### src/rtl/ternary_mac_sequencer.sv
// Sequencer for the 2-lane ternary MAC datapath: weight bank, beat feed, result drain, byte stream out.
// Latency: out_valid rises OutLen+1 edges after the last-beat accept edge (counting that edge); backpressure via out_ready stalls OUT. Option: SEQ_RELU_EN.
module ternary_mac_sequencer #(
    parameter int InLen    = 14,
    parameter int OutLen   = 7,
    parameter int BitWidth = 8,
    parameter int Rows     = 8,
    localparam int RowW    = $clog2(Rows)
) (
    input  logic                  clk,
    input  logic                  rst_n,
    input  logic                  w_we,
    input  logic [RowW-1:0]       w_addr,
    input  logic [2*InLen-1:0]    w_data,
    output logic                  w_err,
    input  logic                  in_valid,
    output logic                  in_ready,
    input  logic [2*BitWidth-1:0] in_data,
    output logic [RowW-1:0]       mult_row,
    output logic [2*BitWidth-1:0] mult_vec,
    output logic [2*InLen-1:0]    mult_w,
    input  logic [BitWidth-1:0]   mult_vecout,
    output logic                  out_valid,
    input  logic                  out_ready,
    output logic [BitWidth-1:0]   out_data,
    output logic                  out_last,
    output logic                  busy
);

    typedef enum logic [1:0] {IDLE, ACCUM, DRAIN, OUT} state_t;

    state_t               state_q, state_d;
    logic [RowW-1:0]      cnt_q, cnt_d;
    logic                 w_err_q;
    logic [2*InLen-1:0]   bank_q [Rows];
    logic [BitWidth-1:0]  buf_q  [OutLen];
    logic                 cap_en;
    logic [BitWidth-1:0]  cap_byte;

    // One counter serves as beat index k, drain index d and output index j.
    always_comb begin
        state_d   = state_q;
        cnt_d     = cnt_q;
        in_ready  = 1'b0;
        out_valid = 1'b0;
        out_last  = 1'b0;
        mult_row  = '0;
        mult_vec  = '0;
        mult_w    = '0;
        cap_en    = 1'b0;
        case (state_q)
            IDLE, ACCUM: begin
                in_ready = 1'b1;
                mult_row = cnt_q;
                if (in_valid) begin
                    mult_vec = in_data;
                    mult_w   = bank_q[cnt_q];
                    cnt_d    = cnt_q + 1'b1;
                    state_d  = ACCUM;
                    if (cnt_q == RowW'(Rows - 1)) begin
                        state_d = DRAIN;
                        cnt_d   = '0;
                    end
                end
            end
            DRAIN: begin
                mult_row = cnt_q;
                cap_en   = 1'b1;
                cnt_d    = cnt_q + 1'b1;
                if (cnt_q == RowW'(OutLen - 1)) begin
                    state_d = OUT;
                    cnt_d   = '0;
                end
            end
            OUT: begin
                out_valid = 1'b1;
                out_last  = (cnt_q == RowW'(OutLen - 1));
                if (out_ready) begin
                    cnt_d = cnt_q + 1'b1;
                    if (out_last) begin
                        state_d = IDLE;
                        cnt_d   = '0;
                    end
                end
            end
            default: state_d = IDLE;
        endcase
    end

`ifdef SEQ_RELU_EN
    assign cap_byte = mult_vecout[BitWidth-1] ? '0 : mult_vecout;
`else
    assign cap_byte = mult_vecout;
`endif

    always_ff @(posedge clk or negedge rst_n) begin
        if (!rst_n) begin
            state_q <= IDLE;
            cnt_q   <= '0;
            w_err_q <= 1'b0;
            for (int i = 0; i < Rows; i++) bank_q[i] <= '0;
            for (int i = 0; i < OutLen; i++) buf_q[i] <= '0;
        end else begin
            state_q <= state_d;
            cnt_q   <= cnt_d;
            w_err_q <= w_we && (state_q != IDLE);
            if (w_we && (state_q == IDLE)) bank_q[w_addr] <= w_data;
            if (cap_en) buf_q[cnt_q] <= cap_byte;
        end
    end

    assign w_err    = w_err_q;
    assign busy     = (state_q != IDLE);
    assign out_data = (state_q == OUT) ? buf_q[cnt_q] : '0;

endmodule

### config.mk
export PLATFORM = ihp-sg13g2
export DESIGN_NAME = ternary_mac_sequencer
export DESIGN_NICKNAME = d
export VERILOG_FILES = /design/src/rtl/ternary_mac_sequencer.sv
export SDC_FILE = /design/constraint.sdc
export NUM_CORES = 1
export LEC_CHECK = 0
export CORE_ASPECT_RATIO = 1.5
export CORE_UTILIZATION = 35
export CTS_BUF_LIST = sg13g2_buf_8
export DETAILED_ROUTE_END_ITERATION = 10
export DONT_BUFFER_PORTS = 1
export PLACE_DENSITY = 0.56
export SLEW_MARGIN = 25
export SYNTH_ARGS = -nofsm -noshare
export SYNTH_HDL_FRONTEND = slang
export SYNTH_SLANG_ARGS = --single-unit
### constraint.sdc
create_clock -name clk -period 1.2 [get_ports clk]
set_clock_uncertainty 0.2 [all_clocks]
set_input_delay 0.06 -clock clk [delete_from_list [all_inputs] [get_ports clk]]
set_output_delay 0.06 -clock clk [all_outputs]
set_load 0.03 [all_outputs]
==> results.txt, run 1 <==
----------------------------------------------------
[Outcome]
  Result of the run ... finished, violations left
  Violated checks ... hold timing, fanout limit, setup timing

[Setup path]
  Biggest fanout along the worst timing path ... 8
  Setup Crit Path Kind ... flop to output port
  Critical register-to-register path startpoint ... state_q[0]
  Crit Reg-Reg Endpoint ... bank_q[161]
  Critical Path AT ... 1.33 ns
  Data required, critical path ... 0.94 ns
  Register-to-Register Setup Slack ... -0.16 ns
  Startpoint Class ... flop
  Depth of the most critical reg-to-reg path ... 7
  Element type at the critical path end ... output port

[Yosys]
  Count of warnings emitted by yosys ... 1
  Post-synthesis net count ... 1,093
  Synthesized netlist cell count ... 1,033
  Dominant cell type by area after synthesis ... dfrbpq_1
  Distinct cells, synth ... 31
  Number of synthesized register bits ... 286
  Cell types occupying the most area after synthesis ... dfrbpq_1 56%, mux2_1 28%, buf_8 2.7%
  Post-synthesis cell area ... 0.0251 mm^2
  Mean cell area of the mapped netlist ... 24.3 um^2
  Seq/Total Area, Yosys ... 55.8%
  Area share of the leading cell type in the synthesized netlist ... 55.8%

[Global route]
  Antenna violations before repair ... 0
  Wire length of the first global-routing pass ... 73,300 um
  Overall Global Routing Usage ... 6.90%
  Residual overflow from global routing ... 0
  Number of global-route vias before repair ... 9,660
  Largest net degree at the start of global routing ... 287

[Placement]
  Port buffer count ... 0
  GP Congestion ... 0.585
  DP Wirelength ... 32,700 um
  Cell count after placement ... 1,119

[Route]
  Via count ... 8,579
  Via density per instance ... 6.83
  Drt total wl ... 48,400 um
  Average routed wire per standard cell ... 38.5 um
  Number of antenna-violating nets in the routed design ... 0
  DR iter-0 viols ... 349
  Number of design rule violations left after detail routing ... 0
  Iteration count of the initial detailed-routing pass ... 4

[Floorplanning]
  Die ar. ... 0.0921 mm^2
  Tap cells ... 0
  Die width ... 254 um
  Die extent in y ... 363 um
  Top Ports ... 120
  Core area ... 0.0708 mm^2
  Std-Cell Rows ... 86
  Initial cell density of the core ... 35.4%

[Cells and area]
  Fillcell total ... 3,948
  Leading cell type in the layout, fill and taps excluded ... mux2_1
  Fraction of layout cells with a size suffix above 1 ... 26.5%
  Final nets ... 1,313
  Count of antenna diodes in the layout ... 0
  Final Instance Count excl. Fillers ... 1,256
  Syn-to-layout area delta ... 24.5%
  Most used cells in the layout excluding fill and tap cells ... 389 x mux2_1, 281 x dfrbpq_1, 168 x buf_8

[Timing]
  Worst slew margin relative to its limit ... 76.6%
  Final critical-path setup slack ... -0.387 ns
  Count of endpoints failing hold in the final timing report ... 146
  Clock period minus worst slack ... 1.59 ns
  Worst Hold Slack ... -0.271 ns
  Unrepaired setup endpoints after global routing ... true
  Pins over their slew limit ... 0
  Ratio of final minimum period to clock period ... 132%
  Worst-Margin Slew ... 0.586 ns
  Maximum achievable frequency ... 630 MHz
  Final number of setup-violating endpoints ... 338
  Pins over their fanout limit ... 1

[Power]
  VDD IR-drop max ... 13.4 mV
  Power density of the placed cells ... 1150 mW/mm^2
  Cell leakage power ... 2790 nW

[Clocking]
  TritonCTS buffer count ... 45
  CTS root buf ... buf_8
  Buffers from clock root to sink, at most ... 3
  Number of clock sinks seen by CTS ... 286
  Clock slew at reported path FFs ... 0.04 ns
  Clock tree from TritonCTS ... done
  Worst-Skew Late Latency ... 0.30 ns
  H-tree depth ... 3

[Flow run]
  Number of max-cap violations ... 0

[Min path]
  Type of the worst min-delay path ... primary input to asynchronous set/reset pin

----------------------------------------------------
-- routing by layer --
metal | vias up | wire length [um] | GRT usage, %
Metal2 | 4117 | 25700 | 16.8
Metal1 | 4407 | - | -
Metal5 | - | 0 | 0
Metal3 | 55 | 22200 | 11.3
Metal4 | 0 | 426 | 0
-- layout make-up --
type | instances | area, um^2 | share of cell area (%)
flip-flops and latches | 286 | 14000 | 44.9
multi-input cells | 624 | 9910 | 31.7
repair buffers | 290 | 6110 | 19.6
clock buffers | 49 | 1160 | 3.70
inverters | 6 | 38.1 | 0.122
clock inverters | 1 | 7.26 | 0.0232
-- power by group --
part	total, mW	internal (mW)	switching, mW
clock network	5.50	3.01	2.48
logic	11.6	7.26	4.33
registers	18.7	17.6	1.14
-- Yosys cell counts --
cell type	count
mux2_1	389
dfrbpq_1	286
buf_1	50
a22oi_1	44
a21oi_1	40
buf_2	32
buf_8	29
and2_1	27
o21ai_1	26
nand2_1	25
and3_1	12
a221oi_1	11
mux4_1	8
nand2b_1	7
buf_4	6
inv_1	6
nor3_1	6
nor2_1	5
nand3_1	4
nor4_2	3
or2_1	3
nor2_2	2
nor2b_1	2
nor2b_2	2
or4_1	2
a21o_1	1
nand2_2	1
nand2b_2	1
nand4_1	1
nor3_2	1
nor4_1	1
-- state kept, by name, indices dropped and copies added (netlist names) --
| signal | cells |
|---|---|
| bank_q | 224 |
| state_q | 2 |
| cnt_q | 3 |
| w_err | 1 |
| buf_q | 56 |
-- cells by family (layout without fill, tap and decap cells) --
kind of cell           after synthesis  count (layout)  synth area share [%]
AOI/OAI and AO/OA                  122             122                  4.97
and+or+nand+nor                    105             105                  4.06
DFF                                286             286                  55.8
buffers and inverters              123             346                  5.80
muxes                              397             397                  29.3
-- worst max path at each step --
stage / start / endpoint / depth (start not counted)
floorplan: cnt_q[2] / mult_w[2] / 5
global placement: cnt_q[0] / mult_w[24] / 7
detailed placement: cnt_q[2] / mult_w[20] / 8
CTS: cnt_q[0] / mult_w[24] / 7
global route: cnt_q[0] / out_data[3] / 8
finish: cnt_q[0] / out_data[3] / 8
-- worst max-delay path, stage by stage (launching register included) --
cell	delay [ns]
dfrbpq_2	0.20
buf_2	0.09
buf_8	0.08
buf_8	0.09
buf_16	0.08
mux4_1	0.20
nand2_2	0.05
o21ai_1	0.04
and2_2	0.17
-- per-stage QoR --
stage / setup WS [ns] / setup TNS (ns) / util, % / power (mW) / cell area (um^2)
global placement: -0.215 / -18.50 / 38.7 / 28.7 / 27400
finish: -0.387 / -42.55 / 44.1 / 35.8 / 31200
floorplan: -0.0440 / -3.20 / - / 24.8 / 25300
detailed placement: -0.254 / -22.71 / 38.7 / 28.8 / 27400
global route: -0.507 / -68.76 / 44.1 / 37.2 / 31200
CTS: -0.437 / -62.12 / 43.3 / 35.4 / 30700
-- repair_timing --
item	in CTS	in global routing
setup endpoints to repair	318	340
pin swaps	68	52
gates cloned	0	0
hold endpoints to repair	337	17
hold buffers	42	1
gates resized for setup	161	55
setup buffers	28	23
Power figures use the tool's default switching activity.
==> run 2: changes to the inputs <==
- PLACE_DENSITY: 0.56 -> unset
- SLEW_MARGIN: 25 -> unset
==> run 2 against run 1 <==
The run ends with hold timing, setup timing unresolved. Core utilization shrank 0.077 points. Critical path depth is the same. Register-to-register slack lost 0.05 ns. Via count grew 0.80%. Critical path type unchanged. Sequential share of layout area grew 0.078 points.
==> results.txt, run 2 (same netlist as run 1, synthesis figures left out) <==
----------------------------------------------------
[Timing]
  Final critical-path setup slack ... -0.409 ns
  Clock period minus worst slack ... 1.61 ns
  Count of endpoints failing hold in the final timing report ... 97
  Worst slew margin relative to its limit ... 79.6%
  Worst-Margin Slew ... 0.512 ns
  Maximum achievable frequency ... 621 MHz
  Pins over their fanout limit ... 0
  Pins over their slew limit ... 0
  Ratio of final minimum period to clock period ... 134%
  Final number of setup-violating endpoints ... 329
  Worst Hold Slack ... -0.241 ns
  Unrepaired setup endpoints after global routing ... true
  Total Neg Setup Slack ... -36.47 ns

[Power]
  Power density of the placed cells ... 1150 mW/mm^2
  Total Power Consumption ... 35.7 mW
  VDD IR-drop max ... 15.9 mV
  Cell leakage power ... 2780 nW

[Setup path]
  Worst-path cell chain ... buf_1 > nor2b_2 > buf_2 > buf_8 > a22oi_1 > o21ai_1 > and2_1 > buf_8
  Element type at the critical path end ... output port
  Critical-path cell with the highest stage delay ... dfrbpq_2
  Biggest fanout along the worst timing path ... 6
  Cell occurring most often along the worst timing path ... buf_8
  Worst path top cell family by delay ... buffers and inverters
  Startpoint Class ... flop
  Critical Path AT ... 1.35 ns
  Setup Crit Path Kind ... flop to output port
  Data required, critical path ... 0.94 ns
  Buf+Inv Stages, Crit Path ... 4
  Critical Path Max Stage Delay ... 0.21 ns

[Clocking]
  TritonCTS buffer count ... 45
  Buffers from clock root to sink, at most ... 3
  H-tree depth ... 3
  Clock slew at reported path FFs ... 0.03 ns
  CTS root buf ... buf_8
  Worst-Skew Late Latency ... 0.30 ns
  Clock tree from TritonCTS ... done
  Number of clock sinks seen by CTS ... 286

[Flow run]
  Number of max-cap violations ... 0

[Route]
  Via density per instance ... 6.84
  Length of routed Metal4 wiring ... 391 um
  DR iter-0 viols ... 370
  Drt total wl ... 48,100 um
  Number of antenna-violating nets in the routed design ... 0
  Via count ... 8,648
  Iteration count of the initial detailed-routing pass ... 4
  Number of design rule violations left after detail routing ... 0
  Average routed wire per standard cell ... 38.1 um
  Metal3 wire length ... 21,900 um
  Post-route Metal2 wirelength ... 25,800 um

[Global route]
  Largest net degree at the start of global routing ... 287
  Residual overflow from global routing ... 0
  Wire length of the first global-routing pass ... 72,800 um
  Number of global-route vias before repair ... 9,756
  Overall Global Routing Usage ... 6.81%
  Antenna violations before repair ... 0

[Placement]
  DP Wirelength ... 32,800 um
  Port buffer count ... 0
  GP Congestion ... 0.587

[Cells and area]
  Final core area utilization ... 44.0%
  Registers with the most flip-flops ... bank_q x224, buf_q x56, cnt_q x3
  Final nets ... 1,321
  Flip-flop count of the largest register after layout ... 224
  Fillcell total ... 3,971
  Fraction of layout cells with a size suffix above 1 ... 25.5%
  Count of antenna diodes in the layout ... 0
  Leading cell type in the layout, fill and taps excluded ... mux2_1
  Syn-to-layout area delta ... 24.3%
  Biggest register ... bank_q
  Most used cells in the layout excluding fill and tap cells ... 389 x mux2_1, 281 x dfrbpq_1, 162 x buf_8

[Floorplanning]
  Top Ports ... 120
  Die width ... 254 um
  Die ar. ... 0.0921 mm^2
  Std-Cell Rows ... 86
  Tap cells ... 0
  Die extent in y ... 363 um
  Core area ... 0.0708 mm^2
  Initial cell density of the core ... 35.4%

[Outcome]
  Violated checks ... hold timing, setup timing
  Result of the run ... finished, violations left

[Min path]
  Type of the worst min-delay path ... primary input to asynchronous set/reset pin

----------------------------------------------------
## run 2: power breakdown
part | total [mW] | internal (mW) | switching [mW]
sequential | 18.7 | 17.6 | 1.16
combinational | 11.5 | 7.19 | 4.34
clock | 5.45 | 3.01 | 2.43
total | 35.7 | 27.8 | 7.94
## run 2: what timing repair did
item,CTS,global route
pin swaps,77,40
setup endpoints to repair,323,392
cloned,0,0
gates resized for setup,144,75
setup buffers,29,30
hold endpoints to repair,287,0
hold buffers,43,0
## run 2: routing by layer
metal   GRT usage [%]  vias up  part of all wire [%]
Metal5              0        -                 0.052
Metal4         0.0752        7                  0.81
Metal3           11.1       85                    46
Metal2           16.6     4120                    54
Metal1              -     4436                     -
## run 2: final timing paths
kind                            startpoint     endpoint  slack (ns)  depth (start not counted)
worst max-delay path              cnt_q[1]  out_data[2]       -0.41                          8
worst min-delay path                 rst_n  bank_q[211]       -0.24                          0
worst max register to register    cnt_q[0]    buf_q[15]       -0.21                          8
worst min register to register   buf_q[13]    buf_q[13]        0.12                          1
max in group asynchronous            rst_n  bank_q[183]        0.67                          1
min in group clk                in_data[8]  mult_vec[8]        0.03                          1
## run 2: layout make-up
| class | count | area (um^2) | share of cell area (%) |
|---|---|---|---|
| clock inverters | 1 | 7.26 | 0.0233 |
| inverters | 6 | 34.5 | 0.111 |
| flip-flops and latches | 286 | 14000 | 45.0 |
| repair buffers | 298 | 6070 | 19.5 |
| clock buffers | 49 | 1160 | 3.71 |
| multi-input cells | 624 | 9900 | 31.8 |
## run 2: stage by stage
stage	cell area (um^2)	hold WS, ns	cells	worst slack [ns]
floorplan	25300	-0.0606	1033	-0.0440
finish	31200	-0.241	1264	-0.409
global route	31200	0.00829	1264	-0.525
detailed placement	27200	-0.0502	1120	-0.219
CTS	30200	0.0242	1240	-0.457
global placement	27200	-0.0563	1120	-0.183
==> run 3: changes to the inputs <==
- CORE_ASPECT_RATIO: 1.5 -> unset
==> run 3 against run 2 <==
The flow still finishes with violations (hold timing, setup timing). Global-route usage rose by 0.10 points. Sequential cell count did not move. Critical endpoint is now mult_w[25]. Wire length rose by 2.1%. Critical path type unchanged. Cell count fell by 0.71%. Sequential power barely moved. Critical path depth fell by 1. Count of clock-buffer cells in the layout did not move. Worst setup slack improved by 0.019 ns. Final area fell by 0.38%. Non-clock buffer count fell by 11.
==> results.txt, run 3 (same netlist as run 1, synthesis figures left out) <==
----------------------------------------------------
[Route]
  Via count ... 8,785
  Iteration count of the initial detailed-routing pass ... 4
  Average routed wire per standard cell ... 39.2 um
  Drt total wl ... 49,200 um
  Number of antenna-violating nets in the routed design ... 0
  Number of design rule violations left after detail routing ... 0
  Via density per instance ... 7.00
  DR iter-0 viols ... 414

[Cells and area]
  Most used cells in the layout excluding fill and tap cells ... 389 x mux2_1, 282 x dfrbpq_1, 149 x buf_8
  Final Instance Count excl. Fillers ... 1,255
  Leading cell type in the layout, fill and taps excluded ... mux2_1
  Final nets ... 1,310
  Biggest register ... bank_q
  Fraction of layout cells with a size suffix above 1 ... 25.4%
  Registers with the most flip-flops ... bank_q x224, buf_q x56, cnt_q x3
  Syn-to-layout area delta ... 23.8%
  Flip-flop count of the largest register after layout ... 224

[Min path]
  Type of the worst min-delay path ... primary input to asynchronous set/reset pin

[Setup path]
  Crit Reg-Reg Endpoint ... buf_q[53]
  Critical register-to-register path startpoint ... cnt_q[1]
  Element type at the critical path end ... output port
  Setup Crit Path Kind ... flop to output port
  Data required, critical path ... 0.94 ns
  Worst setup path startpoint ... cnt_q[1]
  Critical Path AT ... 1.33 ns
  Depth of the most critical reg-to-reg path ... 9
  Startpoint Class ... flop
  Biggest fanout along the worst timing path ... 8
  Register-to-Register Setup Slack ... -0.26 ns

[Clocking]
  CTS root buf ... buf_8
  Clock tree from TritonCTS ... done
  Buffers from clock root to sink, at most ... 3
  Clock slew at reported path FFs ... 0.04 ns
  TritonCTS buffer count ... 45
  Worst-Skew Late Latency ... 0.30 ns
  Number of clock sinks seen by CTS ... 286
  H-tree depth ... 3

[Global route]
  Largest net degree at the start of global routing ... 248
  Residual overflow from global routing ... 0
  Wire length of the first global-routing pass ... 74,100 um
  Antenna violations before repair ... 0
  Number of global-route vias before repair ... 9,752
  Overall Global Routing Usage ... 6.92%

[Flow run]
  Number of max-cap violations ... 0

[Timing]
  Worst-Margin Slew ... 0.611 ns
  Final number of setup-violating endpoints ... 340
  Unrepaired setup endpoints after global routing ... true
  Pins over their slew limit ... 0
  Clock period minus worst slack ... 1.59 ns
  Pins over their fanout limit ... 0
  Final critical-path setup slack ... -0.391 ns
  Worst Hold Slack ... -0.247 ns
  Ratio of final minimum period to clock period ... 133%
  Count of endpoints failing hold in the final timing report ... 49
  Worst slew margin relative to its limit ... 75.6%
  Maximum achievable frequency ... 629 MHz

[Power]
  VDD IR-drop max ... 25.9 mV
  Cell leakage power ... 2800 nW
  Power density of the placed cells ... 1150 mW/mm^2

[Floorplanning]
  Core area ... 0.0707 mm^2
  Top Ports ... 120
  Std-Cell Rows ... 70
  Tap cells ... 0
  Die ar. ... 0.0917 mm^2
  Initial cell density of the core ... 35.5%
  Die extent in y ... 303 um
  Die width ... 303 um

[Placement]
  DP Wirelength ... 32,900 um
  Cell count after placement ... 1,129
  Port buffer count ... 0
  GP Congestion ... 0.579

[Outcome]
  Violated checks ... hold timing, setup timing
  Result of the run ... finished, violations left

----------------------------------------------------
run 3: cell count changes in the layout (fill, tap and decap cells not counted), moves of 2 or more:
cell | before | now
buf_4 | 8 | 14
a21oi_1 | 14 | 16
nand2_1 | 21 | 23
buf_1 | 66 | 52
a21oi_2 | 26 | 24
dlygate4sd3_1 | 43 | 45
buf_8 | 162 | 149
buf_16 | 41 | 43
buf_2 | 27 | 33
nand2_2 | 5 | 3
run 3: metal layers:
| metal | share of wire (%) | global-route usage [%] | wire length [um] | vias up |
|---|---|---|---|---|
| Metal5 | 0 | 0 | 0 | - |
| Metal4 | 1.9 | 0.0369 | 935 | 0 |
| Metal3 | 48 | 11.9 | 23500 | 102 |
| Metal2 | 50 | 16.1 | 24800 | 4279 |
| Metal1 | - | - | - | 4404 |
run 3: area by class of cell:
cell class / instances / area, um^2
fill: 3876 / 39700
sequential: 286 / 14000
multi-input combinational: 624 / 9890
timing repair buffer: 287 / 5920
clock buffer: 49 / 1160
inverter: 6 / 63.5
clock inverter: 2 / 10.9
antenna: 1 / 5.44
run 3: how the worst max path moves through the flow:
stage	endpoint	slack [ns]	cells past startpoint
2_1_floorplan	mult_w[2]	-0.04	5
3_3_place_gp	mult_w[20]	-0.16	8
3_5_place_dp	mult_w[20]	-0.21	8
4_1_cts	mult_w[25]	-0.42	7
5_1_grt	mult_w[25]	-0.49	8
6_report	mult_w[25]	-0.39	7
run 3: what timing repair did:
item | 4_1_cts | 5_1_grt
pin swaps | 62 | 29
resized for setup | 153 | 27
hold buffers | 44 | 1
endpoints found under the hold margin | 326 | 2
setup buffers | 14 | 11
setup endpoints to repair | 329 | 341
run 3: critical path, cell delays in order (launching register included):
cell      delay, ns
dfrbpq_2       0.20
buf_2          0.08
nor2b_2        0.08
buf_8          0.10
buf_8          0.08
a221oi_1       0.20
a21oi_2        0.16
buf_8          0.12
run 3: where the power goes:
group | switching (mW) | total, mW | internal [mW]
Clock | 2.43 | 5.45 | 3.01
Sequential | 1.13 | 18.7 | 17.6
Combinational | 4.41 | 11.5 | 7.10
Total | 7.97 | 35.7 | 27.7
run 3: stage by stage:
stage	total power, mW	worst slack (ns)	setup TNS [ns]	cell area, um^2	utilization (%)
4_1_cts	35.5	-0.425	-57.29	30700	43.4
2_1_floorplan	24.8	-0.0440	-3.20	25300	-
3_5_place_dp	29.0	-0.207	-22.17	27600	39.0
6_report	35.7	-0.391	-55.92	31100	43.9
5_1_grt	37.1	-0.490	-78.66	31100	43.9
3_3_place_gp	28.8	-0.158	-18.91	27600	39.0
